<file path="src/rtl/sat_counter.sv">
// Up-counter with enable that sticks at its all-ones value instead of wrapping.
module sat_counter #(
    parameter int WIDTH = 8
) (
    input  logic             clk,
    input  logic             rst_n,
    input  logic             en_i,
    output logic [WIDTH-1:0] count_o
);

    logic [WIDTH-1:0] count_q;

    // Count enabled events, holding once the maximum value is reached
    always_ff @(posedge clk or negedge rst_n) begin
        if (!rst_n) begin
            count_q <= '0;
        end else if (en_i && (count_q != '1)) begin
            count_q <= count_q + WIDTH'(1);
        end
    end

    assign count_o = count_q;

endmodule

</file>
<file path="config.mk">
export PLATFORM = ihp-sg13g2
export DESIGN_NAME = sat_counter
export DESIGN_NICKNAME = d
export VERILOG_FILES = /design/src/rtl/sat_counter.sv
export SDC_FILE = /design/constraint.sdc
export NUM_CORES = 1
export LEC_CHECK = 0
export ABC_AREA = 1
export BUFFER_PORTS_ARGS = -buffer_cell sg13g2_buf_2
export CAP_MARGIN = 20
export CELL_PAD_IN_SITES_DETAIL_PLACEMENT = 1
export CELL_PAD_IN_SITES_GLOBAL_PLACEMENT = 1
export CORE_AREA = 20 20 83 86
export CTS_CLUSTER_SIZE = 5
export DETAILED_ROUTE_END_ITERATION = 10
export DIE_AREA = 0 0 103 106
export PLACE_DENSITY_LB_ADDON = 0.1
export SETUP_SLACK_MARGIN = 0.4
export SLEW_MARGIN = 10
export SYNTH_ARGS = -nofsm -noshare
export SYNTH_HDL_FRONTEND = slang
export SYNTH_SLANG_ARGS = --single-unit
</file>
<file path="constraint.sdc">
create_clock -name clk -period 1.2 [get_ports clk]
set_input_delay 0.24 -clock clk [delete_from_list [all_inputs] [get_ports clk]]
set_output_delay 0.24 -clock clk [all_outputs]
set_load 0.03 [all_outputs]
</file>
-- Word level (Yosys, flattened, before mapping)
Cells that the tools add are included.
- bits in read-only memories: 0
- word-level logic and storage cells: 4
- bits in latches: 0
- memories kept: 0
- register bits after elaboration: 8
- memory bits (writable): 0
- $mul: 0
- $lt $le $gt $ge: 0
- add/subtract/negate cells: 1
- equality and inequality tests: 1
- reductions and logical operators: 1
- muxes and demuxes: 0
- bitwise logic cells: 0
- shift operators: 0
- div/mod/pow operators: 0
- operators by type and width (operator ; count):
    8-bit by 1-bit adder with 8-bit output, second input constant ; 1
    8-bit inequality test, second input constant ; 1
    1-bit logical AND ; 1

-- Logic depth before layout (Yosys ltp)
Gate-level depths: netlist of run 1.
- word-level depth: 2
- depth in mapped cells: 6
- mapped depth without buffers: 6

-- Worst setup path after synthesis of run 1
No wires, ideal clock.
- path kind: register to register
- from: register count_q[0], in the netlist count_o[0]
- to: register count_q[0], in the netlist count_o[0]
- period minus slack after synthesis: 1026 ps
- arrival: 907 ps
- required time: 1081 ps
- buffers on the path: 0
- setup slack: 174 ps
- stages on the path, launching flop included: 7
- path through: dfrbpq_1 nand2_2 nor2b_2 nand4_1 nand2_2 nand2_1 nand2_1
- word-level cells in the longest chain between the ends: 2
- elaborated cells on any way between the ends: 3
- those cells by class: add/sub: 1; eq/ne: 1; reduce/logical: 1
- RTL lines (element ; line ; RTL):
    from (decl) ; 11 ; logic [WIDTH-1:0] count_q;
    from (signal assigned) ; 18 ; count_q <= count_q + WIDTH'(1);
    parallel branches: the longest is 2 deep, another holds 8-bit by 1-bit adder with 8-bit output ; - ;
Several ways; the timed one is not identified.
A chain may end at the register's enable or synchronous reset.

-- Final worst setup path of run 1
- from: register count_q[1], in the netlist count_o[1]
- to: register count_q[0], in the netlist count_o[0]
- word-level cells in the longest chain between the ends: 2
- RTL lines (element ; line ; RTL):
    8-bit inequality test ; 17 ; end else if (en_i && (count_q != '1)) begin
    1-bit logical AND ; 17 ;
No other way between the ends.

==> results of run 1 <==
## power by group
part	internal, mW	total (mW)	switching, mW
clock network	0.0589	0.125	0.0664
registers	0.453	0.481	0.0285
logic	0.333	0.550	0.216
## layout make-up
type | instances | area, um^2 | share of cell area
Timing Repair Buffer | 28 | 392 | 0.317
Multi-Input combinational cell | 37 | 359 | 0.291
Sequential cell | 8 | 405 | 0.327
Inverter | 8 | 45.4 | 0.0367
Clock buffer | 4 | 34.5 | 0.0279
## logic make-up after synthesis
| family | after synthesis |
|---|---|
| flops | 8 |
| simple gates | 32 |
| compound gates | 2 |
| xor+xnor | 3 |
| buf+inv | 8 |
## worst max path at each step
| stage | start | cells past startpoint | endpoint |
|---|---|---|---|
| 3_3_place_gp | count_o[0] | 7 | count_o[1] |
| 4_1_cts | count_o[1] | 7 | count_o[1] |
| 6_report | count_o[1] | 7 | count_o[0] |
| 5_1_grt | count_o[1] | 7 | count_o[5] |
| 2_1_floorplan | count_o[1] | 6 | count_o[5] |
| 3_5_place_dp | count_o[0] | 7 | count_o[3] |
## timing repair
| action | 4_1_cts | 5_1_grt |
|---|---|---|
| pin swaps | 2 | 0 |
| setup endpoints to repair | 9 | 14 |
| endpoints found under the hold margin | 0 | 0 |
| gates resized for setup | 11 | 17 |
| setup buffers | 13 | 4 |
## critical path, stage by stage (launching register included)
cell and delay [ps]:
dfrbpq_2 200, nand2_2 60, nor2b_2 70, nand4_1 90, buf_2 120, nand2_2 90
nand2_1 70, nand2_1 30
## metrics by stage
stage,util,instances,power [mW],area [um^2]
5_1_grt,0.327,85,1.23,1240
2_1_floorplan,-,53,0.661,782
3_5_place_dp,0.233,64,0.747,880
6_report,0.327,85,1.16,1240
4_1_cts,0.282,81,0.965,1060
3_3_place_gp,0.233,64,0.743,880
## layout by cell type, fill, tap and decap left out, types with 2 or more instances in the layout
master	count
inv_1	7
buf_1	11
xnor2_1	2
buf_2	12
buf_8	5
nand2_2	6
nand3_1	7
dfrbpq_2	7
buf_16	2
nand2_1	12
nand4_1	2
buf_4	2
## layer usage
layer	routed length, um	share of wire	global-route usage	vias up
Metal4	49	0.026	0	0
Metal3	853	0.45	0.0431	5
Metal5	0	0	0	-
Metal1	-	-	-	240
Metal2	983	0.52	0.0722	197
==> summary.txt, run 1 <==
Status
  • Status: finished, final reports clean

Timing
  • Final hold violations: 0
  • Setup Skew: 2.39 ps
  • Slew HR: 0.929
  • Hold Slack: 310 ps
  • Final Setup Violations: 0
  • Max-fanout violation count: 0
  • Slew Viols, Final: 0
  • Final worst path period share: 0.704
  • Fmax: 1.18 GHz
  • Setup ws final: 355 ps
  • Slew at the pin closest to its max-slew limit: 179 ps
  • Post-route setup TNS: 0 ps
  • RSZ-0062 raised after global routing: true
  • Tmin final: 845 ps

Synth
  • Synth top cells by count: nand2_1, dfrbpq_1, inv_1
  • Xor/xnor share of the synthesized area: 0.0563
  • Post-synthesis simple-gate area fraction: 0.357
  • Mapped Cells: 53
  • Syn Area/Cell: 14.6 um^2
  • Post-Syn Area: 773 um^2
  • Yosys warning total: 1
  • Syn Nets: 56
  • Compound-gate portion of the synthesized area: 0.0235
  • Synth top area share: 0.507
  • Synthesized flop and latch total: 8
  • Area leader, netlist: dfrbpq_1
  • Largest family of logic cells by synthesized area: simple AND/OR/NAND/NOR gates
  • Synth Flop Type: dfrbpq_1
  • Mux contribution to synthesized area: 0
  • Netlist cell types: 14
  • Register area share after synthesis: 0.507
  • Synth area leaders: dfrbpq_1, nand2_1, nand3_1, inv_1, xnor2_1
  • Most frequent cell after synthesis: nand2_1

CTS
  • # clock sinks: 8
  • CTS tree: built
  • Clock Pin Slew Worst Setup and Hold Paths: 60 ps
  • Clock Path Buffers: 2
  • Worst skew pair latency: 160 ps
  • CTS Hold Bufs: 0
  • Root buf cell: buf_2
  • H-tree depth: 1
  • CTS buffer count: 3

Floorplan
  • Tapcell Cnt: 0
  • Core Box Area: 0.00377 mm^2
  • Die W: 103 um
  • IO Count: 11
  • Num rows: 16
  • Die ar.: 0.0109 mm^2
  • Starting Density: 0.205
  • Die height: 106 um

Worst hold path
  • Hold Path Depth: 2
  • HP Class: reg -> reg
  • Hold Path Sink: count_o[7]
  • Hold Crit Start: count_o[7]

Run
  • Maxcap violations: 0

Global routing
  • Largest net degree at the start of global routing: 9
  • Gr usage total: 0.0277
  • Initial antenna violation count: 0
  • Vias in the first global route: 471
  • GRT overflow: 0
  • First-pass GRT wire length: 3050 um

Pwr
  • Static leakage: 160 nW
  • Cell Pwr Density: 936 mW/mm^2
  • VDD IR max: 4.40 mV

Detailed routing
  • Via/cell ratio: 5.20
  • Routed via count: 442
  • DR WL/cell: 22.2 um
  • Final WL: 1890 um
  • Antenna Violating Nets Remaining: 0
  • Pre-antenna DRT Iters: 2
  • Drt drc: 0
  • Initial DRC count: 18

Placement
  • Dpl ws: 216 ps
  • Gpl congestion: 0.488
  • HPWL Detailed: 1230 um
  • I/O Buffers: 10

Worst setup path
  • Arrival time worst endpoint: 890 ps
  • Crit path max fanout: 5
  • Worst R2R Start: count_o[1]
  • CP required: 1250 ps
  • FF-to-FF setup slack: 360 ps
  • Critical path startpoint category: flip-flop
  • Critical path type: reg -> reg
  • CP endpoint kind: flip-flop
  • Crit Reg-Reg Endpoint: count_o[0]
  • Worst reg2reg path depth: 7

Layout
  • Net count, final: 89
  • Max FFs per register: 8
  • Antenna cells: 0
  • Area growth from synthesis to layout: 59.9%
  • Share of layout cells above drive strength 1: 0.435
  • Filler cell count: 281
Power figures use the tool's default switching activity.
==> run 2: changes to the inputs <==
--- a/config.mk
+++ b/config.mk
@@ -5,7 +5,7 @@
 export SDC_FILE = /design/constraint.sdc
 export NUM_CORES = 1
 export LEC_CHECK = 0
-export ABC_AREA = 1
+export ABC_AREA = 0
 export BUFFER_PORTS_ARGS = -buffer_cell sg13g2_buf_2
 export CAP_MARGIN = 20
 export CELL_PAD_IN_SITES_DETAIL_PLACEMENT = 1
==> constraint.sdc (replaced) <==
create_clock -name clk -period 0.8 [get_ports clk]
set_input_delay 0.16 -clock clk [delete_from_list [all_inputs] [get_ports clk]]
set_output_delay 0.16 -clock clk [all_outputs]
set_load 0.03 [all_outputs]
==> run 2 against run 1 <==
Effect of this change: the run now ends with negative setup slack unresolved; first-iteration DRC count shrank 5.6%; maximum frequency up 0.64%; clock-buffer cell count shrank 1; largest cell class is now non-clock buffers; largest power group unchanged.
==> summary.txt, run 2 <==
Layout
  • Final Non-Filler Cells: 64 (-25%)
  • Area growth from synthesis to layout: 80.5%
  • Max FFs per register: 8 (unchanged)
  • Most frequent cells in the layout: buf_2, buf_8, dfrbpq_2
  • Antenna cells: 0 (unchanged)
  • Commonest non-fill, non-tap cell in the layout: buf_2
  • Filler cell count: 266 (-5.3%)
  • Net count, final: 69 (-22%)
  • Cell area after layout: 0.00121 mm^2 (-2.2%)
  • Share of layout cells above drive strength 1: 0.563 (+0.127)
  • Layout Utilization: 0.320 (-0.00721)

Timing
  • Max-fanout violation count: 0 (unchanged)
  • Fmax: 1.19 GHz (+0.64%)
  • Slew HR: 0.938 (+0.00935)
  • RSZ-0062 raised after global routing: true
  • Tmin final: 840 ps (-5.34 ps)
  • Setup ws final: -39.7 ps (-395 ps)
  • Slew Viols, Final: 0 (unchanged)
  • Final worst path period share: 1.05 (+0.345)
  • Setup Skew: 1.23 ps (-1.16 ps)
  • Slew at the pin closest to its max-slew limit: 155 ps (-23.4 ps)
  • Hold Slack: 276 ps (-34.5 ps)
  • Final Setup Violations: 2 (+2)
  • Final hold violations: 0 (unchanged)

Synth
  • Post-Syn Area: 670 um^2 (-13%)
  • Synth area leaders: dfrbpq_1, mux2_1, and4_1, nand2_1, xnor2_1
  • Yosys warning total: 1 (unchanged)
  • Synth top area share: 0.585 (+0.0783)
  • Netlist cell types: 13 (-1)
  • Area leader, netlist: dfrbpq_1
  • Synth Flop Type: dfrbpq_1
  • Synth top cells by count: dfrbpq_1, nand2_1, a21oi_1, mux2_1
  • Mapped Cells: 33 (-38%)
  • Synthesized flop and latch total: 8 (unchanged)
  • Register area share after synthesis: 0.585 (+0.0783)
  • Syn Nets: 36 (-36%)
  • Syn Area/Cell: 20.3 um^2 (+39%)
  • Most frequent cell after synthesis: dfrbpq_1

Detailed routing
  • DR WL/cell: 25.7 um (+16%)
  • Via/cell ratio: 5.53 (+6.4%)
  • WL Metal2: 846 um (-14%)
  • Drt drc: 0 (unchanged)
  • Routed via count: 354 (-20%)
  • Final WL: 1650 um (-13%)
  • Pre-antenna DRT Iters: 4 (+2)
  • Metal4 wire len: 42 um (-14%)
  • Antenna Violating Nets Remaining: 0 (unchanged)
  • Metal3 Wirelength: 756 um (-11%)
  • Initial DRC count: 17 (-1)

Placement
  • Gpl congestion: 0.515 (+5.7%)
  • HPWL Detailed: 1190 um (-3.6%)
  • I/O Buffers: 10 (unchanged)
  • Placed Cells: 53 (-17%)
  • Placed Area: 847 um^2 (-3.7%)

Pwr
  • Gate power share: 0.531 (+0.056)
  • Sw Ratio: 0.284 (+0.0145)
  • Sequential Power Share: 0.402 (-0.014)
  • Static leakage: 168 nW (+5.2%)
  • Power Internal: 1.64 mW (+94%)
  • VDD IR max: 6.55 mV (+49%)
  • Switching pwr: 0.650 mW (+110%)
  • Cell Pwr Density: 1900 mW/mm^2 (+100%)
  • Clock Power Share: 0.067 (-0.041)

Worst hold path
  • HP Class: in -> async

Worst setup path
  • Slowest cell on crit path: dfrbpq_2
  • Worst R2R Start: count_o[0]
  • Critical path launch point: count_o[0]
  • Worst path depth: 4 (-3)
  • Worst reg2reg path depth: 4 (-3)
  • CP max stage delay: 200 ps (about the same)
  • Critical path type: reg -> reg
  • Crit Reg-Reg Endpoint: count_o[5]
  • FF-to-FF setup slack: -40 ps (-390 ps)
  • CP required: 840 ps (-410 ps)
  • Arrival time worst endpoint: 880 ps (about the same)
  • Crit path max fanout: 4 (-1)
  • Crit path capture: count_o[5]
  • CP endpoint kind: flip-flop
  • Top delay family on crit path: simple AND/OR/NAND/NOR gates
  • Critical path startpoint category: flip-flop
  • Critical-path cell list: and4_2 > buf_2 > nand3_1 > mux2_1
  • WP buf/inv: 1 (unchanged)

Global routing
  • Gr usage total: 0.0215 (-0.00626)
  • Vias in the first global route: 399 (-15%)
  • First-pass GRT wire length: 2430 um (-20%)
  • Largest net degree at the start of global routing: 9 (unchanged)
  • Initial antenna violation count: 0 (unchanged)
  • GRT overflow: 0 (unchanged)

CTS
  • Clock Path Buffers: 2 (unchanged)
  • CTS buffer count: 3 (unchanged)
  • Clock Pin Slew Worst Setup and Hold Paths: 50 ps (about the same)
  • H-tree depth: 1 (unchanged)
  • Root buf cell: buf_2
  • Worst skew pair latency: 150 ps (about the same)
  • # clock sinks: 8 (unchanged)
  • CTS tree: built

Floorplan
  • Die W: 103 um (unchanged)
  • Die height: 106 um (unchanged)
  • Tapcell Cnt: 0 (unchanged)
  • Starting Density: 0.177 (-0.0274)
  • Core Box Area: 0.00377 mm^2 (unchanged)
  • Num rows: 16 (unchanged)
  • Die ar.: 0.0109 mm^2 (unchanged)
  • IO Count: 11 (unchanged)

Status
  • Failing checks: negative setup slack
  • Status: finished with violations

Run
  • Maxcap violations: 0 (unchanged)
## run 2: area by class of cell
class / instances / area [um^2] / area share
Sequential cell: 8 / 406 / 0.336
Timing Repair Buffer: 28 / 486 / 0.402
Clock buffer: 3 / 27.2 / 0.0225
Multi-Input combinational cell: 25 / 288 / 0.239
## run 2: kinds of logic after synthesis
group	after synthesis	synth area share
AND/OR/NAND/NOR	14	0.203
flip-flops	8	0.585
AO/OA/AOI/OAI	6	0.0867
multiplexers	3	0.0813
XOR/XNOR	2	0.0434
## run 2: routing by layer
metal   track usage  part of all wire
Metal2       0.0510              0.51
Metal3       0.0369              0.46
Metal4            0             0.026
Metal5            0                 0
## run 2: worst min path at each step
stage,start,endpoint,slack (ps),cells past startpoint
final,rst_n,count_o[2],280,1
after detailed placement,count_o[4],count_o[3],330,2
after global placement,count_o[4],count_o[3],330,2
after CTS,rst_n,count_o[2],270,1
after floorplan,rst_n,count_o[0],260,0
after global routing,rst_n,count_o[2],270,1
## run 2: timing repair
action                                  in CTS  in global routing
pin swaps                                    7                  3
resized for setup                           26                 11
hold buffers                                 0                  0
setup buffers                                5                  3
endpoints found under the setup margin      16                 16
## run 2: power groups by stage
stage,Sequential [mW],Clock [mW],Combinational [mW]
floorplan,1.10,0,0.162
global placement,0.919,0,0.610
detailed placement,0.921,0,0.621
CTS,0.923,0.159,1.03
global route,0.942,0.172,1.29
finish,0.922,0.155,1.22
## run 2: through the flow
stage | setup TNS, ps | power, mW | setup slack [ps]
after floorplan | -202 | 1.26 | -110
after global placement | -206 | 1.53 | -85.5
after detailed placement | -219 | 1.54 | -90.4
after CTS | -39.9 | 2.11 | -25.6
after global routing | -188 | 2.40 | -59.1
final | -73.6 | 2.29 | -39.7
==> run 3: changes to the inputs <==
==> constraint.sdc (replaced) <==
create_clock -name clk -period 0.9 [get_ports clk]
set_input_delay 0.18 -clock clk [delete_from_list [all_inputs] [get_ports clk]]
set_output_delay 0.18 -clock clk [all_outputs]
set_load 0.03 [all_outputs]
==> run 3 against run 2 <==
Effect of this change: the run now ends clean; die area unchanged; design area decreased by 15%; sequential cell count unchanged; non-clock buffer count decreased by 2; clock-buffer cell count unchanged; setup slack improved by 100 ps; clock power decreased by 9.7%; hold slack improved by 12 ps; maximum frequency increased by 0.16%; critical path type unchanged; largest cell class is now flip-flops and latches.
==> summary.txt, run 3 (synthesis gave the netlist of run 2 again) <==
Floorplan
  • Num rows: 16 (unchanged)
  • Tapcell Cnt: 0 (unchanged)
  • Die height: 106 um (unchanged)
  • Core Box Area: 0.00377 mm^2 (unchanged)
  • Starting Density: 0.177 (unchanged)
  • IO Count: 11 (unchanged)
  • Die W: 103 um (unchanged)
  • Die ar.: 0.0109 mm^2 (unchanged)

Timing
  • Max-fanout violation count: 0 (unchanged)
  • Slew Viols, Final: 0 (unchanged)
  • Tmin final: 838 ps (-1.33 ps)
  • Setup Skew: 2.52 ps (+1.29 ps)
  • Slew HR: 0.945 (+0.00722)
  • Final hold violations: 0 (unchanged)
  • Final worst path period share: 0.931 (-0.118)
  • Post-route setup TNS: 0 ps (+73.6 ps)
  • Final Setup Violations: 0 (-2)
  • Fmax: 1.19 GHz (+0.16%)
  • Slew at the pin closest to its max-slew limit: 137 ps (-18.1 ps)
  • RSZ-0062 raised after global routing: true

Layout
  • Filler cell count: 280 (+5.3%)
  • Max FFs per register: 8 (unchanged)
  • Most frequent cells in the layout: buf_1, buf_2, dfrbpq_2
  • Share of layout cells above drive strength 1: 0.452 (-0.111)
  • Multi-input gate area: 283 um^2 (-1.9%)
  • Area growth from synthesis to layout: 52.6%
  • Antenna cells: 0 (unchanged)
  • Flip-flop and latch area: 406 um^2 (unchanged)
  • Net count, final: 67 (-2.9%)
  • Commonest non-fill, non-tap cell in the layout: buf_1

CTS
  • Clock Path Buffers: 2 (unchanged)
  • Root buf cell: buf_2
  • CTS buffer count: 3 (unchanged)
  • Worst skew pair latency: 150 ps (about the same)
  • CTS Hold Bufs: 0 (unchanged)
  • Clock Pin Slew Worst Setup and Hold Paths: 50 ps (about the same)
  • CTS tree: built
  • # clock sinks: 8 (unchanged)
  • H-tree depth: 1 (unchanged)

Detailed routing
  • DR WL/cell: 23.2 um (-9.9%)
  • Pre-antenna DRT Iters: 4 (unchanged)
  • Via/cell ratio: 5.18 (-6.4%)
  • Antenna Violating Nets Remaining: 0 (unchanged)
  • Routed via count: 321 (-9.3%)
  • Drt drc: 0 (unchanged)
  • Final WL: 1440 um (-13%)
  • Initial DRC count: 6 (-11)

Worst setup path
  • Arrival time worst endpoint: 880 ps (about the same)
  • Critical path startpoint category: flip-flop
  • CP endpoint kind: flip-flop
  • Critical path type: reg -> reg
  • FF-to-FF setup slack: 60 ps (+100 ps)
  • CP required: 940 ps (+100 ps)
  • Crit path max fanout: 4 (unchanged)

Worst hold path
  • HP Class: in -> async

Run
  • Maxcap violations: 0 (unchanged)

Global routing
  • GR Util Metal3: 0.0365 (-0.000329)
  • Metal2 Use GR: 0.0451 (-0.00598)
  • Vias in the first global route: 356 (-11%)
  • Largest net degree at the start of global routing: 9 (unchanged)
  • Top Usage Layer GRT: Metal2
  • Metal4 Use GR: 0 (unchanged)
  • First-pass GRT wire length: 2220 um (-8.6%)
  • Gr usage total: 0.0201 (-0.00135)
  • GRT overflow: 0 (unchanged)
  • Initial antenna violation count: 0 (unchanged)

Pwr
  • Static leakage: 173 nW (+2.7%)
  • VDD IR max: 7.92 mV (+21%)
  • Cell Pwr Density: 1700 mW/mm^2 (-10%)
  • Total power draw: 1.74 mW (-24%)

Placement
  • Gpl congestion: 0.493 (-4.3%)
  • I/O Buffers: 10 (unchanged)

Status
  • Status: finished, final reports clean
## run 3: changes by cell type in the layout (fill, tap and decap cells not counted), sizes merged
cell and change:
buf -2
## run 3: critical path, cell delays in order, from the launching register on
cell and delay (ps):
dfrbpq_2 190, and4_2 190, buf_2 80, and2_1 100, mux2_1 160
## run 3: through the flow
step / hold WS (ps) / setup WS, ps / cells / cell area, um^2 / util
6_report: 288 / 61.7 / 62 / 1020 / 0.271
5_1_grt: 288 / 23.2 / 62 / 1020 / 0.271
4_1_cts: 289 / 55.3 / 59 / 974 / 0.258
3_5_place_dp: 295 / -29.7 / 47 / 800 / 0.212
3_3_place_gp: 296 / -13.6 / 47 / 800 / 0.212
2_1_floorplan: 277 / -10.9 / 33 / 680 / -
## run 3: worst paths after layout
path,start,end,cells after the start
min in group clk,count_o[7],count_o[7],1
max,count_o[1],count_o[4],4
min,rst_n,count_o[7],1
max in group asynchronous,rst_n,count_o[3],1
max reg2reg,count_o[1],count_o[4],4
min reg2reg,count_o[7],count_o[7],1
## run 3: timing repair
action,in CTS,in global routing
setup buffers,9,3
pin swaps,5,2
endpoints found under the setup margin,16,16
hold endpoints to repair,0,0
resized for setup,15,6
gates cloned,0,0
## run 3: metal layers
layer   vias to the layer above  routed length, um
Metal4                        0                 26
Metal5                        -                  0
Metal3                        6                659
Metal2                      132                749
Metal1                      183                  -
## run 3: area by class of cell
class / instances / area share
sequential: 8 / 0.398
timing repair buffer: 26 / 0.298
multi-input combinational: 25 / 0.277
clock buffer: 3 / 0.0266
## run 3: power by group
| part | internal, mW | total, mW | switching (mW) |
|---|---|---|---|
| Sequential | 0.725 | 0.825 | 0.0999 |
| Combinational | 0.431 | 0.775 | 0.344 |
| Clock | 0.0659 | 0.140 | 0.0741 |
